**config.mk**
```make
export PLATFORM = ihp-sg13g2
export DESIGN_NAME = imem_fetch_ctrl_flat
export DESIGN_NICKNAME = d
export VERILOG_FILES = /design/src/rtl/imem_fetch_ctrl_if.sv /design/src/rtl/imem_fetch_ctrl.sv /design/src/flat_wrapper.sv
export SDC_FILE = /design/constraint.sdc
export NUM_CORES = 1
export LEC_CHECK = 0
export ABC_AREA = 1
export BUFFER_PORTS_ARGS = -buffer_cell sg13g2_buf_2
export CAP_MARGIN = 15
export CORE_MARGIN = 20
export CORE_UTILIZATION = 45
export CTS_BUF_LIST = sg13g2_buf_16
export DETAILED_ROUTE_END_ITERATION = 8
export PLACE_DENSITY_LB_ADDON = 0.1
export SYNTH_ARGS = -nofsm -noshare
export SYNTH_HDL_FRONTEND = slang
export SYNTH_SLANG_ARGS = --single-unit
```
**constraint.sdc**
```tcl
create_clock -name cpu_clk -period 3.4 [get_ports cpu_clk]
set_input_delay 0.51 -clock cpu_clk [delete_from_list [all_inputs] [get_ports cpu_clk]]
set_output_delay 0.51 -clock cpu_clk [all_outputs]
set_load 0.005 [all_outputs]
```
**src/rtl/imem_fetch_ctrl_if.sv**
```systemverilog
// rtl/imem_fetch_ctrl_if.sv - instruction bus request/response bundle
interface imem_fetch_ctrl_if #(
  parameter int ADDR_WIDTH  = 32,
  parameter int INSTR_WIDTH = 32
);
  logic                   imem_req;
  logic [ADDR_WIDTH-1:0]  imem_addr;
  logic                   imem_gnt;
  logic                   imem_rvalid;
  logic [INSTR_WIDTH-1:0] imem_rdata;
  logic                   imem_err;

  modport master (
    output imem_req, imem_addr,
    input  imem_gnt, imem_rvalid, imem_rdata, imem_err
  );

  modport slave (
    input  imem_req, imem_addr,
    output imem_gnt, imem_rvalid, imem_rdata, imem_err
  );
endinterface

```
**src/rtl/imem_fetch_ctrl.sv**
```systemverilog
// rtl/imem_fetch_ctrl.sv - in-order instruction fetch request controller; hold buffer enabled by KRV_IFB_HOLD_EN
module imem_fetch_ctrl #(
  parameter int ADDR_WIDTH  = 32,
  parameter int INSTR_WIDTH = 32,
  parameter int OUTSTANDING = 2
) (
  input  logic                   cpu_clk,
  input  logic                   cpu_rstn,
  input  logic [ADDR_WIDTH-1:0]  next_pc,
  input  logic [ADDR_WIDTH-1:0]  pc,
  input  logic                   ifb_flush,
  output logic                   instr_read_data_valid,
  output logic [INSTR_WIDTH-1:0] instr_read_data,
  output logic                   instr_fault,
  imem_fetch_ctrl_if.master      imem
);
  localparam int PTR_W = (OUTSTANDING > 1) ? $clog2(OUTSTANDING) : 1;
  localparam int CNT_W = $clog2(OUTSTANDING) + 1;
  localparam logic [PTR_W-1:0] PTR_LAST = PTR_W'(OUTSTANDING - 1);
  localparam logic [CNT_W-1:0] CNT_FULL = CNT_W'(OUTSTANDING);

  // in-flight address tracking, one entry per granted-but-unanswered request
  logic [ADDR_WIDTH-1:0]  fifo_addr [OUTSTANDING];
  logic [OUTSTANDING-1:0] fifo_vld;
  logic [OUTSTANDING-1:0] fifo_stale;
  logic [PTR_W-1:0]       rd_ptr;
  logic [PTR_W-1:0]       wr_ptr;
  logic [CNT_W-1:0]       count;
  logic                   started;

  logic                   grant;
  logic                   pop;
  logic [ADDR_WIDTH-1:0]  head_addr;
  logic                   head_stale;
  logic                   resp_live;
  logic                   bus_hit;
  logic                   hold_hit;
  logic                   blocked;
  logic                   fifo_cov;
  logic                   resp_cov;
  logic                   hold_cov;
  logic                   covered;

  function automatic logic [PTR_W-1:0] ptr_inc(input logic [PTR_W-1:0] p);
    return (p == PTR_LAST) ? '0 : p + 1'b1;
  endfunction

  assign grant      = imem.imem_req && imem.imem_gnt;
  // a response with nothing outstanding is a protocol error and is ignored
  assign pop        = imem.imem_rvalid && (count != '0);
  assign head_addr  = fifo_addr[rd_ptr];
  assign head_stale = fifo_stale[rd_ptr];
  // a response is usable only if its entry survived every flush, including this cycle's
  assign resp_live  = pop && !head_stale && !ifb_flush;
  assign bus_hit    = resp_live && (head_addr == pc);

  assign blocked    = (count == CNT_FULL) && !imem.imem_rvalid;
  assign covered    = fifo_cov || resp_cov || hold_cov;

  // started keeps the request low for the first cycle out of reset
  assign imem.imem_req  = started && !blocked && !covered;
  assign imem.imem_addr = next_pc;

  // does an outstanding, still-useful entry already fetch next_pc
  always_comb begin
    fifo_cov = 1'b0;
    for (int i = 0; i < OUTSTANDING; i++) begin
      if (fifo_vld[i] && !fifo_stale[i] && (fifo_addr[i] == next_pc) &&
          !(pop && (rd_ptr == PTR_W'(i))))
        fifo_cov = 1'b1;
    end
  end

  // FIFO pointers, occupancy and stale marking; a push wins over a pop on the same slot
  always_ff @(posedge cpu_clk or negedge cpu_rstn) begin
    if (!cpu_rstn) begin
      rd_ptr     <= '0;
      wr_ptr     <= '0;
      count      <= '0;
      fifo_vld   <= '0;
      fifo_stale <= '0;
      started    <= 1'b0;
    end else begin
      started <= 1'b1;
      count   <= count + CNT_W'(grant) - CNT_W'(pop);
      if (ifb_flush)
        fifo_stale <= '1;
      if (pop) begin
        fifo_vld[rd_ptr] <= 1'b0;
        rd_ptr           <= ptr_inc(rd_ptr);
      end
      if (grant) begin
        fifo_vld[wr_ptr]   <= 1'b1;
        fifo_stale[wr_ptr] <= ifb_flush;
        wr_ptr             <= ptr_inc(wr_ptr);
      end
    end
  end

  // FIFO address storage; contents are meaningless until the matching valid bit is set
  always_ff @(posedge cpu_clk) begin
    if (grant)
      fifo_addr[wr_ptr] <= imem.imem_addr;
  end

`ifdef KRV_IFB_HOLD_EN
  logic                   hold_valid;
  logic [ADDR_WIDTH-1:0]  hold_addr;
  logic [INSTR_WIDTH-1:0] hold_data;
  logic                   hold_err;

  // hold buffer keeps the last live response so a stalled pc needs no re-fetch
  always_ff @(posedge cpu_clk or negedge cpu_rstn) begin
    if (!cpu_rstn) begin
      hold_valid <= 1'b0;
      hold_addr  <= '0;
      hold_data  <= '0;
      hold_err   <= 1'b0;
    end else if (ifb_flush) begin
      hold_valid <= 1'b0;
    end else if (resp_live) begin
      hold_valid <= 1'b1;
      hold_addr  <= head_addr;
      hold_data  <= imem.imem_rdata;
      hold_err   <= imem.imem_err;
    end
  end

  assign hold_hit = hold_valid && (hold_addr == pc);
  assign resp_cov = resp_live && (head_addr == next_pc);
  assign hold_cov = hold_valid && !ifb_flush && (hold_addr == next_pc);
`else
  assign hold_hit = 1'b0;
  assign resp_cov = 1'b0;
  assign hold_cov = 1'b0;
`endif

  // return the instruction for pc, bus response taking priority over the hold copy
  always_comb begin
    instr_read_data_valid = bus_hit || hold_hit;
    instr_read_data       = '0;
    instr_fault           = 1'b0;
    if (bus_hit) begin
      instr_read_data = imem.imem_rdata;
      instr_fault     = imem.imem_err;
    end
`ifdef KRV_IFB_HOLD_EN
    else if (hold_hit) begin
      instr_read_data = hold_data;
      instr_fault     = hold_err;
    end
`endif
  end

endmodule

```
**src/flat_wrapper.sv**
```systemverilog
// flat-port wrapper written by rule: the top's interface ports become plain ports
module imem_fetch_ctrl_flat 
#(
  parameter int ADDR_WIDTH  = 32,
  parameter int INSTR_WIDTH = 32,
  parameter int OUTSTANDING = 2
)
  (cpu_clk, cpu_rstn, next_pc, pc, ifb_flush, instr_read_data_valid, instr_read_data, instr_fault, imem_imem_req, imem_imem_addr, imem_imem_gnt, imem_imem_rvalid, imem_imem_rdata, imem_imem_err);
  imem_fetch_ctrl_if #(.ADDR_WIDTH(ADDR_WIDTH), .INSTR_WIDTH(INSTR_WIDTH)) imem_i ();
  input  logic cpu_clk;
  input  logic cpu_rstn;
  input  logic [ADDR_WIDTH-1:0] next_pc;
  input  logic [ADDR_WIDTH-1:0] pc;
  input  logic ifb_flush;
  output logic instr_read_data_valid;
  output logic [INSTR_WIDTH-1:0] instr_read_data;
  output logic instr_fault;
  output wire logic [$bits(imem_i.imem_req)-1:0] imem_imem_req;
  output wire logic [$bits(imem_i.imem_addr)-1:0] imem_imem_addr;
  input wire logic [$bits(imem_i.imem_gnt)-1:0] imem_imem_gnt;
  input wire logic [$bits(imem_i.imem_rvalid)-1:0] imem_imem_rvalid;
  input wire logic [$bits(imem_i.imem_rdata)-1:0] imem_imem_rdata;
  input wire logic [$bits(imem_i.imem_err)-1:0] imem_imem_err;
  assign imem_imem_req = imem_i.imem_req;
  assign imem_imem_addr = imem_i.imem_addr;
  assign imem_i.imem_gnt = imem_imem_gnt;
  assign imem_i.imem_rvalid = imem_imem_rvalid;
  assign imem_i.imem_rdata = imem_imem_rdata;
  assign imem_i.imem_err = imem_imem_err;
  imem_fetch_ctrl #(.ADDR_WIDTH(ADDR_WIDTH), .INSTR_WIDTH(INSTR_WIDTH), .OUTSTANDING(OUTSTANDING)) u_core (.cpu_clk(cpu_clk), .cpu_rstn(cpu_rstn), .next_pc(next_pc), .pc(pc), .ifb_flush(ifb_flush), .instr_read_data_valid(instr_read_data_valid), .instr_read_data(instr_read_data), .instr_fault(instr_fault), .imem(imem_i));
endmodule
```
**ihp-sg13g2_excerpts/config.mk**
```make
# Excerpt of ihp-sg13g2/config.mk
# A value set with ?= is a default, which the design's own settings replace.
export DONT_USE_CELLS += \
sg13g2_lgcp_1 \
sg13g2_sighold \
sg13g2_slgcp_1 \
sg13g2_dfrbp_2
export IO_PLACER_V ?= Metal2
export IO_PLACER_H ?= Metal3
export CORE_MARGIN ?= 17.5
export PLACE_DENSITY ?= 0.65
export MIN_ROUTING_LAYER    ?= Metal2
export MAX_ROUTING_LAYER    ?= Metal5
```
**ihp-sg13g2_excerpts/tech.lef**
```lef
# Excerpt of ihp-sg13g2/lef/sg13g2_tech.lef
LAYER Metal2
  TYPE ROUTING ;
  DIRECTION VERTICAL ;
  PITCH 0.48 ;
  WIDTH 0.20 ;
END Metal2
LAYER Metal3
  TYPE ROUTING ;
  DIRECTION HORIZONTAL ;
  PITCH 0.42 ;
  WIDTH 0.20 ;
END Metal3
LAYER Metal4
  TYPE ROUTING ;
  DIRECTION VERTICAL ;
  PITCH 0.48 ;
  WIDTH 0.20 ;
END Metal4
LAYER Metal5
  TYPE ROUTING ;
  DIRECTION HORIZONTAL ;
  PITCH 0.42 ;
  WIDTH 0.20 ;
END Metal5
# Excerpt of ihp-sg13g2/lef/sg13g2_stdcell.lef
SITE CoreSite
  CLASS CORE ;
  SIZE 0.48 BY 3.78 ;
END CoreSite
```
**ihp-sg13g2_excerpts/setRC.tcl**
```tcl
# Excerpt of ihp-sg13g2/setRC.tcl
# Resistance in kohm and capacitance in pF, per um of wire. Final timing uses extracted values instead.
set_layer_rc -layer Metal2 -resistance 2.53519E-03 -capacitance 1.69121E-04
set_layer_rc -layer Metal3 -resistance 1.54329E-03 -capacitance 1.82832E-04
set_layer_rc -layer Metal4 -resistance 6.31424E-04 -capacitance 1.66454E-04
set_layer_rc -layer Metal5 -resistance 6.84051E-04 -capacitance 8.57431E-05
set_wire_rc -signal -resistance 2.07259E-03 -capacitance 1.73072E-04
set_wire_rc -clock -resistance 2.48603E-03 -capacitance 1.44812E-04
```
**ihp-sg13g2_excerpts/cells.lib**
```liberty
/* Parts of the Liberty data used for synthesis and timing (excerpt, values as in the source).
   Cells: for some kinds of gate, the type with the most total area after synthesis of run 1. Some
   cells of the worst setup path after layout of run 1 are included. Some of that path's arcs have
   their delay table, in full. Where several tables fit an arc's edges, the slowest sets its delay;
   tables that set no delay on this path are left out. Further tables are examples, with their first
   few index points only. Everything else is left out. */
/* ihp-sg13g2/lib/sg13g2_stdcell_typ_1p20V_25C.lib */
library (sg13g2_stdcell_typ_1p20V_25C) {
  delay_model : table_lookup;
  capacitive_load_unit (1,pf);
  leakage_power_unit : "1pW";
  time_unit : "1ns";
  voltage_unit : "1V";
  input_threshold_pct_fall : 50;
  input_threshold_pct_rise : 50;
  nom_temperature : 25;
  nom_voltage : 1.2;
  output_threshold_pct_fall : 50;
  output_threshold_pct_rise : 50;
  slew_lower_threshold_pct_fall : 20;
  slew_lower_threshold_pct_rise : 20;
  slew_upper_threshold_pct_fall : 80;
  slew_upper_threshold_pct_rise : 80;
  operating_conditions (sg13g2_stdcell_typ_1p20V_25C) {
    process : 1;
    temperature : 25;
    voltage : 1.2;
  }
  lu_table_template (TIMING_DELAY_7x7ds1) {
    variable_1 : input_net_transition;
    variable_2 : total_output_net_capacitance;
  }
  power_lut_template (passive_POWER_7x1ds1) {
    variable_1 : input_transition_time;
  }
  cell (sg13g2_a221oi_1) {
    area : 14.5152;
    pin (Y) {
      direction : "output";
      function : "!((A1*A2)+(B1*B2)+C1)";
      max_capacitance : 0.3;
      timing () {
        related_pin : "A2";
        timing_sense : negative_unate;
        timing_type : combinational;
        when : "(A1 * B1 * !B2 * !C1)";
        cell_rise (TIMING_DELAY_7x7ds1) {
          index_1 ("0.0186, 0.0966, 0.174, 0.3294, 0.6408, 1.263, 2.5074");
          index_2 ("0.001, 0.0234, 0.039, 0.0648, 0.108, 0.18, 0.3");
          values ( \
            "0.118621, 0.318279, 0.455509, 0.682144, 1.06126, 1.69295, 2.74547", \
            "0.148888, 0.349803, 0.48724, 0.714417, 1.09371, 1.72585, 2.77782", \
            "0.16945, 0.373222, 0.510878, 0.738071, 1.11769, 1.74922, 2.80309", \
            "0.200227, 0.415539, 0.554807, 0.782205, 1.16219, 1.79458, 2.84683", \
            "0.241427, 0.486626, 0.633852, 0.867223, 1.24912, 1.88153, 2.93511", \
            "0.2868, 0.592015, 0.759565, 1.01333, 1.41199, 2.05194, 3.10514", \
            "0.339234, 0.742133, 0.949066, 1.24206, 1.68704, 2.36914, 3.44898" \
          );
        }
      }
    }
    pin (A1) {
      direction : "input";
      capacitance : 0.00296655;
    }
    pin (A2) {
      direction : "input";
      capacitance : 0.00300247;
    }
    pin (B1) {
      direction : "input";
      capacitance : 0.00292453;
    }
    pin (B2) {
      direction : "input";
      capacitance : 0.00302059;
    }
    pin (C1) {
      direction : "input";
      capacitance : 0.0028559;
    }
  }
  cell (sg13g2_buf_1) {
    area : 7.2576;
    pin (X) {
      direction : "output";
      function : "A";
      max_capacitance : 0.3;
      timing () {
        related_pin : "A";
        timing_sense : positive_unate;
        timing_type : combinational;
        cell_rise (TIMING_DELAY_7x7ds1) {
          index_1 ("0.0186, 0.0966, 0.174, 0.3294, 0.6408, 1.263, 2.5074");
          index_2 ("0.001, 0.0234, 0.039, 0.0648, 0.108, 0.18, 0.3");
          values ( \
            "0.0497009, 0.115315, 0.158891, 0.230819, 0.350969, 0.551218, 0.884669", \
            "0.0829743, 0.149228, 0.192875, 0.26469, 0.385024, 0.585176, 0.91895", \
            "0.103788, 0.170779, 0.214343, 0.286279, 0.406452, 0.606907, 0.940268", \
            "0.132908, 0.202704, 0.246186, 0.317797, 0.437829, 0.63809, 0.971759", \
            "0.172056, 0.249008, 0.292117, 0.363637, 0.483223, 0.683356, 1.01661", \
            "0.224761, 0.315172, 0.358203, 0.429152, 0.5489, 0.747993, 1.08054", \
            "0.295565, 0.406667, 0.45348, 0.525325, 0.64542, 0.845755, 1.1786" \
          );
        }
      }
    }
    pin (A) {
      direction : "input";
      capacitance : 0.00226339;
    }
  }
  cell (sg13g2_dfrbpq_1) {
    area : 48.9888;
    cell_leakage_power : 510.516;
    pin (Q) {
      direction : "output";
      function : "IQ";
      max_capacitance : 0.3;
    }
    pin (CLK) {
      direction : "input";
      capacitance : 0.00276968;
      internal_power () {
        rise_power (passive_POWER_7x1ds1) {
          index_1 ("0.0186, 0.0966");
          values ( \
            "0.0110468, 0.0106605" \
          );
        }
      }
    }
    pin (D) {
      direction : "input";
      capacitance : 0.00141962;
    }
    pin (RESET_B) {
      direction : "input";
      capacitance : 0.00508666;
    }
    ff (IQ,IQN) {
      clear : "RESET_B'";
      clocked_on : "CLK";
      next_state : "D";
    }
  }
  cell (sg13g2_inv_1) {
    area : 5.4432;
    cell_leakage_power : 63.0032;
    pin (Y) {
      direction : "output";
      function : "!(A)";
      max_capacitance : 0.3;
    }
    pin (A) {
      direction : "input";
      capacitance : 0.00286745;
    }
  }
  cell (sg13g2_nand2_1) {
    area : 7.2576;
    cell_leakage_power : 81.2456;
    pin (Y) {
      direction : "output";
      function : "!(A*B)";
      max_capacitance : 0.3;
    }
    pin (A) {
      direction : "input";
      capacitance : 0.00288593;
    }
    pin (B) {
      direction : "input";
      capacitance : 0.00297812;
    }
  }
  cell (sg13g2_nor3_2) {
    area : 16.3296;
    cell_leakage_power : 185.71;
    pin (Y) {
      direction : "output";
      function : "!(A+B+C)";
      max_capacitance : 0.6;
    }
    pin (A) {
      direction : "input";
      capacitance : 0.00575969;
    }
    pin (B) {
      direction : "input";
      capacitance : 0.0057518;
    }
    pin (C) {
      direction : "input";
      capacitance : 0.00557185;
    }
  }
}
```
Cells and area after synthesis of run 1, for the excerpt's cell types

Cells by type:

| library cell     | number | area of all instances (um^2) |
|---|---|---|
| dfrbpq_1         | 73     | 3,576.2 |
| nand2_1          | 207    | 1,502.3 |
| inv_1            | 102    | 555.2 |
| nor3_2           | 32     | 522.5 |
| buf_1            | 39     | 283.0 |
| a221oi_1         | 4      | 58.1 |
| other types (21) | 330    | 3,478.0 |
| all cells        | 787    | 9,975.3 |

Slew, load and delay along the final worst setup path of run 1

With extracted wires. A load is pins plus wire; the timer also models wire resistance, so a delay can differ from the table's value at that load.

Path kind: register to output
Clock arrival at the launching flip-flop: 0.2111 ns

Arc by arc:

| library cell | arc      | transitions  | input wire delay (ns) | slew at the input (ns) | fanout | load (pF) | arc delay (ns) | arrival at the output (ns) |
|---|---|---|---|---|---|---|---|---|
| dfrbpq_1     | CLK -> Q | rise -> rise | 0.0000                | 0.0249                 | 8      | 0.0386    | 0.2666         | 0.4777 |
| buf_2        | A -> X   | rise -> rise | 0.0003                | 0.1614                 | 8      | 0.0424    | 0.1785         | 0.6565 |
| buf_1        | A -> X   | rise -> rise | 0.0014                | 0.0973                 | 8      | 0.0449    | 0.2089         | 0.8668 |
| mux2_1       | S -> X   | rise -> fall | 0.0010                | 0.1876                 | 2      | 0.0142    | 0.2346         | 1.1024 |
| a221oi_1     | A2 -> Y  | fall -> rise | 0.0002                | 0.0672                 | 1      | 0.0096    | 0.2144         | 1.3170 |
| nand4_1      | A -> Y   | rise -> fall | 0.0002                | 0.1837                 | 7      | 0.0407    | 0.4431         | 1.7604 |
| buf_1        | A -> X   | fall -> fall | 0.0010                | 0.4645                 | 8      | 0.0548    | 0.2827         | 2.0440 |
| nor3_2       | B -> Y   | fall -> rise | 0.0008                | 0.1761                 | 1      | 0.0048    | 0.1224         | 2.1672 |
| buf_2        | A -> X   | rise -> rise | 0.0000                | 0.0879                 | 1      | 0.0096    | 0.1027         | 2.2700 |

Arrival time: 2.2701 ns
Required time: 2.8900 ns
Setup slack: 0.6199 ns

==> results.cfg, run 1 <==
[layout]
nNetsFinal = 1115
area_growth_pct = 22.68
layout_commonest_cell = nand2_1
drive_gt1_share_pct = 21.91
multi_input_area_mm2 = 0.004968
layout_common_cells = 207 x nand2_1, 170 x buf_2, 109 x inv_1, 87 x nand3_1, 73 x dfrbpq_1
fill_cells = 1259
final_area_mm2 = 0.01224
antennaDiodeCount = 0
regArea_mm2 = 0.003576

[critical_path]
end_kind = primary output
startpoint_type = register
timing.rr.start = u_core.fifo_addr[0][24]
cp_slowest_cell = nand4_1
r2r_cells = 15
path_delay_family = buffers and inverters
worstPathArrival_ns = 2.27
crit_chain = buf_2 > buf_1 > mux2_1 > a221oi_1 > nand4_1 > buf_1 > nor3_2 > buf_2
cp.buffers_inverters = 4
cp_max_fo = 8
rr_endpoint = u_core.fifo_addr[0][5]
required_ns = 2.89
slowest_delay_ns = 0.44
reg2reg_slack_ns = 1.52
crit_type = register to primary output

[floorplanning]
io_pins = 169
dieWidth_um = 188.9
die_height_um = 188.9
nWellTaps = 0
rows = 38
dieArea_mm2 = 0.03568
initial_core_util_pct = 46.82
core_mm2 = 0.02130

[clocking]
cts_sinks = 73
root_buffer = buf_16
cts_made_buffers = 17
cts_hold_buf = 0
clock_path_buffers = 2
cts_resized = 0
cts_tree = built
postCtsSetupRepairBufs = 0
cts_max_level = 4
clkTransAtPathRegs_ns = 0.02
clkLatencyLatePin_ns = 0.21

[detailed_routing]
first_pass_iters = 4
dr_total_vias = 5315
drc = 0
routedWlPerCell_um = 25.22
ant_nets = 0
via_per_inst = 5.221
wirelength_um = 25680
drtIter0Drc = 247

[status]
status = complete, but fails checks
violations = fanout limit

[timing]
final.period_utilization_pct = 81.77
fin_tns_setup_ns = 0
fmax_ghz = 0.3597
relSlewSlack_pct = 81.47
setup_violations = 0
drv_fanout = 1
tightest_slew_ns = 0.4645
final-hold-violation-count = 0
grt_setup_unrepaired = false
finalClockSkew_ns = 0.002499
period_minus_slack_ns = 2.780
drv_slew = 0

[place]
portBuffers = 168
place.gp.congestion = 0.5922
placed_cell_area_mm2 = 0.01143
dpl.hpwl_um = 21730

[global_routing]
grt_pass1_wl_um = 38080
gr-total-overflow = 0
grt_pass1_vias = 5403
antenna_found_initial = 0
grt_util_all_layers_pct = 9.551
grt_max_degree = 17

[synth]
ys_types = 27
avgSynthCellArea_um2 = 12.68
synthCells = 787
synthesis.area_mm2 = 0.009976
yosys_warnings = 1
synth-seq-area-share_pct = 35.85
yosys_register_bits = 73

[hold_path]
hp-start = u_core.fifo_addr[0][24]
hold-path-cell-count = 2
holdPathEnd = u_core.fifo_addr[0][24]
hold_class = register to register

[pwr]
peakVddDrop_uv = 4279
p_per_area_mw_per_mm2 = 342.9
p_leak_nw = 624.4

[job]
drv_cap = 0
==> state kept, by name, summed over array words and instances, names as in the netlist <==
signal and count:
u_core.fifo_stale 2, u_core.fifo_addr 64, u_core.rd_ptr 1, u_core.count 2
u_core.started 1, u_core.wr_ptr 1, u_core.fifo_vld 2
==> power by group <==
group          total (W)  switching, W  internal, W
clock            0.00103      0.000308     0.000726
sequential       0.00193      0.000239      0.00170
combinational    0.00123      0.000729     0.000499
==> through the flow <==
stage                     worst slack (ns)  util, %  total power (W)  hold WS, ns  cells
after CTS                           0.5753    57.44         0.004208       0.2882   1018
after detailed placement            0.8272    53.64         0.003159       0.2812    994
after global placement              0.8594    53.64         0.003153       0.2764    994
after global routing                0.4030    57.44         0.004436       0.3014   1018
after floorplan                      1.582        -         0.002826       0.2645    851
final                               0.6199    57.44         0.004196       0.2876   1018
==> how the worst max path moves through the flow <==
stage,from,cells after the start,end,slack [ns]
detailed placement,u_core.rd_ptr,8,instr_read_data[1],0.83
CTS,u_core.rd_ptr,8,instr_read_data[1],0.58
global route,u_core.rd_ptr,12,instr_read_data[1],0.40
floorplan,imem_imem_rvalid,11,instr_read_data[10],1.58
finish,u_core.rd_ptr,8,instr_read_data[20],0.62
global placement,u_core.rd_ptr,8,instr_fault,0.86
==> cell type report <==
| cell class | count | area share (%) |
|---|---|---|
| Clock buffer | 17 | 6.301 |
| Clock inverter | 7 | 0.3113 |
| Inverter | 104 | 4.685 |
| Multi-Input combinational cell | 541 | 40.59 |
| Sequential cell | 73 | 29.22 |
| Tie cell | 65 | 3.855 |
| Timing Repair Buffer | 211 | 15.03 |
==> per-layer routing <==
layer | global-route usage (%) | vias up | routed length, µm
Metal5 | 0 | - | 12
Metal4 | 0 | 2 | 806
Metal1 | - | 2890 | -
Metal3 | 16.08 | 108 | 12120
Metal2 | 22.85 | 2315 | 12740
==> synth_stat cells <==
master | number | area share [%]
nand2_1 | 207 | 15
inv_1 | 102 | 5.6
nand3_1 | 87 | 7.9
dfrbpq_1 | 73 | 36
nor2_1 | 60 | 4.4
o21ai_1 | 49 | 4.5
buf_1 | 39 | 2.8
nor3_2 | 32 | 5.2
xnor2_1 | 31 | 4.5
buf_8 | 18 | 4.3
nand2b_1 | 15 | 1.4
nor3_1 | 13 | 1.2
xor2_1 | 12 | 1.7
buf_4 | 8 | 1.2
a21oi_1 | 7 | 0.64
nor2b_1 | 7 | 0.64
a22oi_1 | 6 | 0.65
a221oi_1 | 4 | 0.58
mux2_1 | 4 | 0.73
buf_2 | 3 | 0.27
and2_1 | 2 | 0.18
nand4_1 | 2 | 0.22
nor2_2 | 2 | 0.22
inv_2 | 1 | 0.073
inv_4 | 1 | 0.11
nor4_1 | 1 | 0.11
tiehi | 1 | 0.073
==> cell families after synthesis <==
logic type | after synthesis | synth area share, %
AOI/OAI and AO/OA | 66 | 6.327
other | 1 | 0.07276
DFF | 73 | 35.85
xor gates and xnor gates | 43 | 6.257
muxes | 4 | 0.7276
buffers and inverters | 172 | 14.28
and+or+nand+nor | 428 | 36.49
==> tightest hold or removal path, delay by kind of cell (launching register included) <==
family           cells  cell delay (ns)
flip-flops           1             0.17
AND/OR/NAND/NOR      2             0.08
Note: power is estimated with default switching activity, not from simulation.
==> inputs of run 2 (changes only) <==
==> constraint.sdc (replaced) <==
create_clock -name cpu_clk -period 2.75 [get_ports cpu_clk]
set_input_delay 0.4125 -clock cpu_clk [delete_from_list [all_inputs] [get_ports cpu_clk]]
set_output_delay 0.4125 -clock cpu_clk [all_outputs]
set_load 0.005 [all_outputs]
==> run 2 against run 1 <==
  * The flow still finishes with violations (fanout limit)
  * Routed wire length grew 0.92%
  * Via count grew 0.49%
  * Critical path depth grew 6
  * Global-route usage grew 0.17 points
  * Clock-buffer cell count is the same
  * First-iteration DRC count shrank 8.1%
  * Critical endpoint is now instr_read_data[6]
  * Largest power group unchanged
  * Sequential share of layout area shrank 0.38 points
  * Total power grew 24%
  * Core utilization grew 0.76 points
  * Highest routed layer is now Metal4
  * Design area grew 1.3%
  * Sequential power grew 24%
==> results.cfg, run 2 (synthesized netlist as in run 1, its figures left out) <==
[floorplanning]
die_height_um = 188.9
core_mm2 = 0.02130
dieWidth_um = 188.9
io_pins = 169
initial_core_util_pct = 46.82
nWellTaps = 0
dieArea_mm2 = 0.03568
rows = 38

[status]
violations = fanout limit
status = complete, but fails checks

[clocking]
cts_hold_buf = 0
cts_sinks = 73
root_buffer = buf_16
clkTransAtPathRegs_ns = 0.02
cts_max_level = 4
cts_tree = built
clock_path_buffers = 2
cts_made_buffers = 17
clkLatencyLatePin_ns = 0.22

[detailed_routing]
first_pass_iters = 4
wl_metal4_um = 882
routedWlPerCell_um = 25.06
ant_nets = 0
wirelength_um = 25910
wl_metal3_um = 12240
metal2_length_um = 12800
drtIter0Drc = 227
drc = 0
top_layer_used = Metal4
dr_total_vias = 5341
via_per_inst = 5.165

[critical_path]
worstPathArrival_ns = 1.99
crit_chain = buf_8 > buf_1 > buf_1 > mux2_1 > o21ai_1 > nor3_1 > nand2_1 > nor2_1 > nand3_1 > buf_4 > buf_2 > buf_4 > nor3_2 > buf_2
required_ns = 2.34
cp_max_fo = 8
crit_type = register to primary output
slowest_delay_ns = 0.29
cp_slowest_cell = dfrbpq_1
startpoint_type = register
end_kind = primary output

[timing]
period_minus_slack_ns = 2.401
tightest_slew_ns = 0.4493
relSlewSlack_pct = 82.08
fin_tns_setup_ns = 0
fmax_ghz = 0.4165
final-hold-violation-count = 0
setup_violations = 0
grt_setup_unrepaired = false
drv_slew = 0
finalClockSkew_ns = 0.006505
drv_fanout = 1
setup_ws_ns = 0.3490
final.period_utilization_pct = 87.31

[place]
preCtsSetupSlack_ns = 0.4446
dpl.hpwl_um = 22010
place_inst = 1008
portBuffers = 168
place.gp.congestion = 0.5902
placed_cell_area_mm2 = 0.01157

[pwr]
power.internal_w = 0.003638
combPwrFrac_pct = 29.9
switchingPower_w = 0.001571
pwr-share-seq_pct = 45.8
switching_share_pct = 30.15
clkPwrFrac_pct = 24.4
peakVddDrop_uv = 10450
p_leak_nw = 608.1
p_per_area_mw_per_mm2 = 420.1

[layout]
antennaDiodeCount = 0
largest_reg_flops = 64
fill_cells = 1293
largest_register = u_core.fifo_addr
final_area_mm2 = 0.01240
drive_gt1_share_pct = 22.34
final_cell_count_no_fill = 1034
layout_common_cells = 207 x nand2_1, 174 x buf_2, 109 x inv_1, 87 x nand3_1, 73 x dfrbpq_1
nNetsFinal = 1131
layout_commonest_cell = nand2_1
area_growth_pct = 24.30

[job]
drv_cap = 0

[global_routing]
gr-total-overflow = 0
grt_pass1_wl_um = 38350
grt_util_all_layers_pct = 9.723
grt_pass1_vias = 5481
antenna_found_initial = 0
grt_max_degree = 17

[hold_path]
hold_class = register to register
[run 2: cell types whose count changed in the layout (fill, tap and decap cells not counted)]
cell,delta
buf_2,+4
buf_4,+3
buf_1,+8
buf_8,+1
[run 2: timing repair]
action	4_1_cts	5_1_grt
resized for setup	0	0
setup buffers	0	2
setup endpoints to repair	0	1
[run 2: power groups by stage]
stage / clock, W / combinational, W / sequential (W)
4_1_cts: 0.00128 / 0.00156 / 0.00239
6_report: 0.00127 / 0.00156 / 0.00239
2_1_floorplan: 0 / 0.00121 / 0.00228
3_5_place_dp: 0 / 0.00155 / 0.00240
3_3_place_gp: 0 / 0.00154 / 0.00239
5_1_grt: 0.00133 / 0.00176 / 0.00244
[run 2: path summary, 6_finish.rpt]
kind                                       from                       to  slack, ns  cells past startpoint
setup reg to reg                  u_core.rd_ptr  u_core.fifo_addr[1][14]       0.92                     12
max in group asynchronous              cpu_rstn            u_core.rd_ptr       2.14                      2
setup / recovery                  u_core.rd_ptr       instr_read_data[6]       0.35                     14
min in group asynchronous              cpu_rstn     u_core.fifo_stale[1]       0.41                      1
hold reg to reg            u_core.fifo_stale[1]     u_core.fifo_stale[1]       0.29                      2
hold / removal             u_core.fifo_stale[1]     u_core.fifo_stale[1]       0.29                      2
[run 2: metal layers]
metal | track usage, % | vias to the layer above
Metal5 | 0 | -
Metal4 | 0.3357 | 0
Metal2 | 22.73 | 2304
Metal1 | - | 2924
Metal3 | 16.52 | 113
[run 2: critical path: cells and delay by family (launching register included)]
kind	cells	cell delay (ns)
muxes	1	0.12
buffers and inverters	7	0.83
AOI/OAI and AO/OA	1	0.07
DFF	1	0.29
and+or+nand+nor	5	0.46
[run 2: cell type report]
| type | count | area, µm² | area share [%] |
|---|---|---|---|
| Inverter | 104 | 573.4 | 4.624 |
| Tie cell | 65 | 471.7 | 3.805 |
| Multi-Input combinational cell | 541 | 4968 | 40.06 |
| Clock buffer | 17 | 771.1 | 6.219 |
| Clock inverter | 7 | 38.10 | 0.3073 |
| Timing Repair Buffer | 227 | 2001 | 16.14 |
| Sequential cell | 73 | 3576 | 28.84 |
[run 2: through the flow]
step	hold slack (ns)	power, W	utilization (%)
6_report	0.2872	0.005210	58.20
2_1_floorplan	0.2645	0.003493	-
3_3_place_gp	0.2794	0.003937	54.30
5_1_grt	0.3083	0.005522	58.20
3_5_place_dp	0.2824	0.003950	54.30
4_1_cts	0.2891	0.005235	58.10
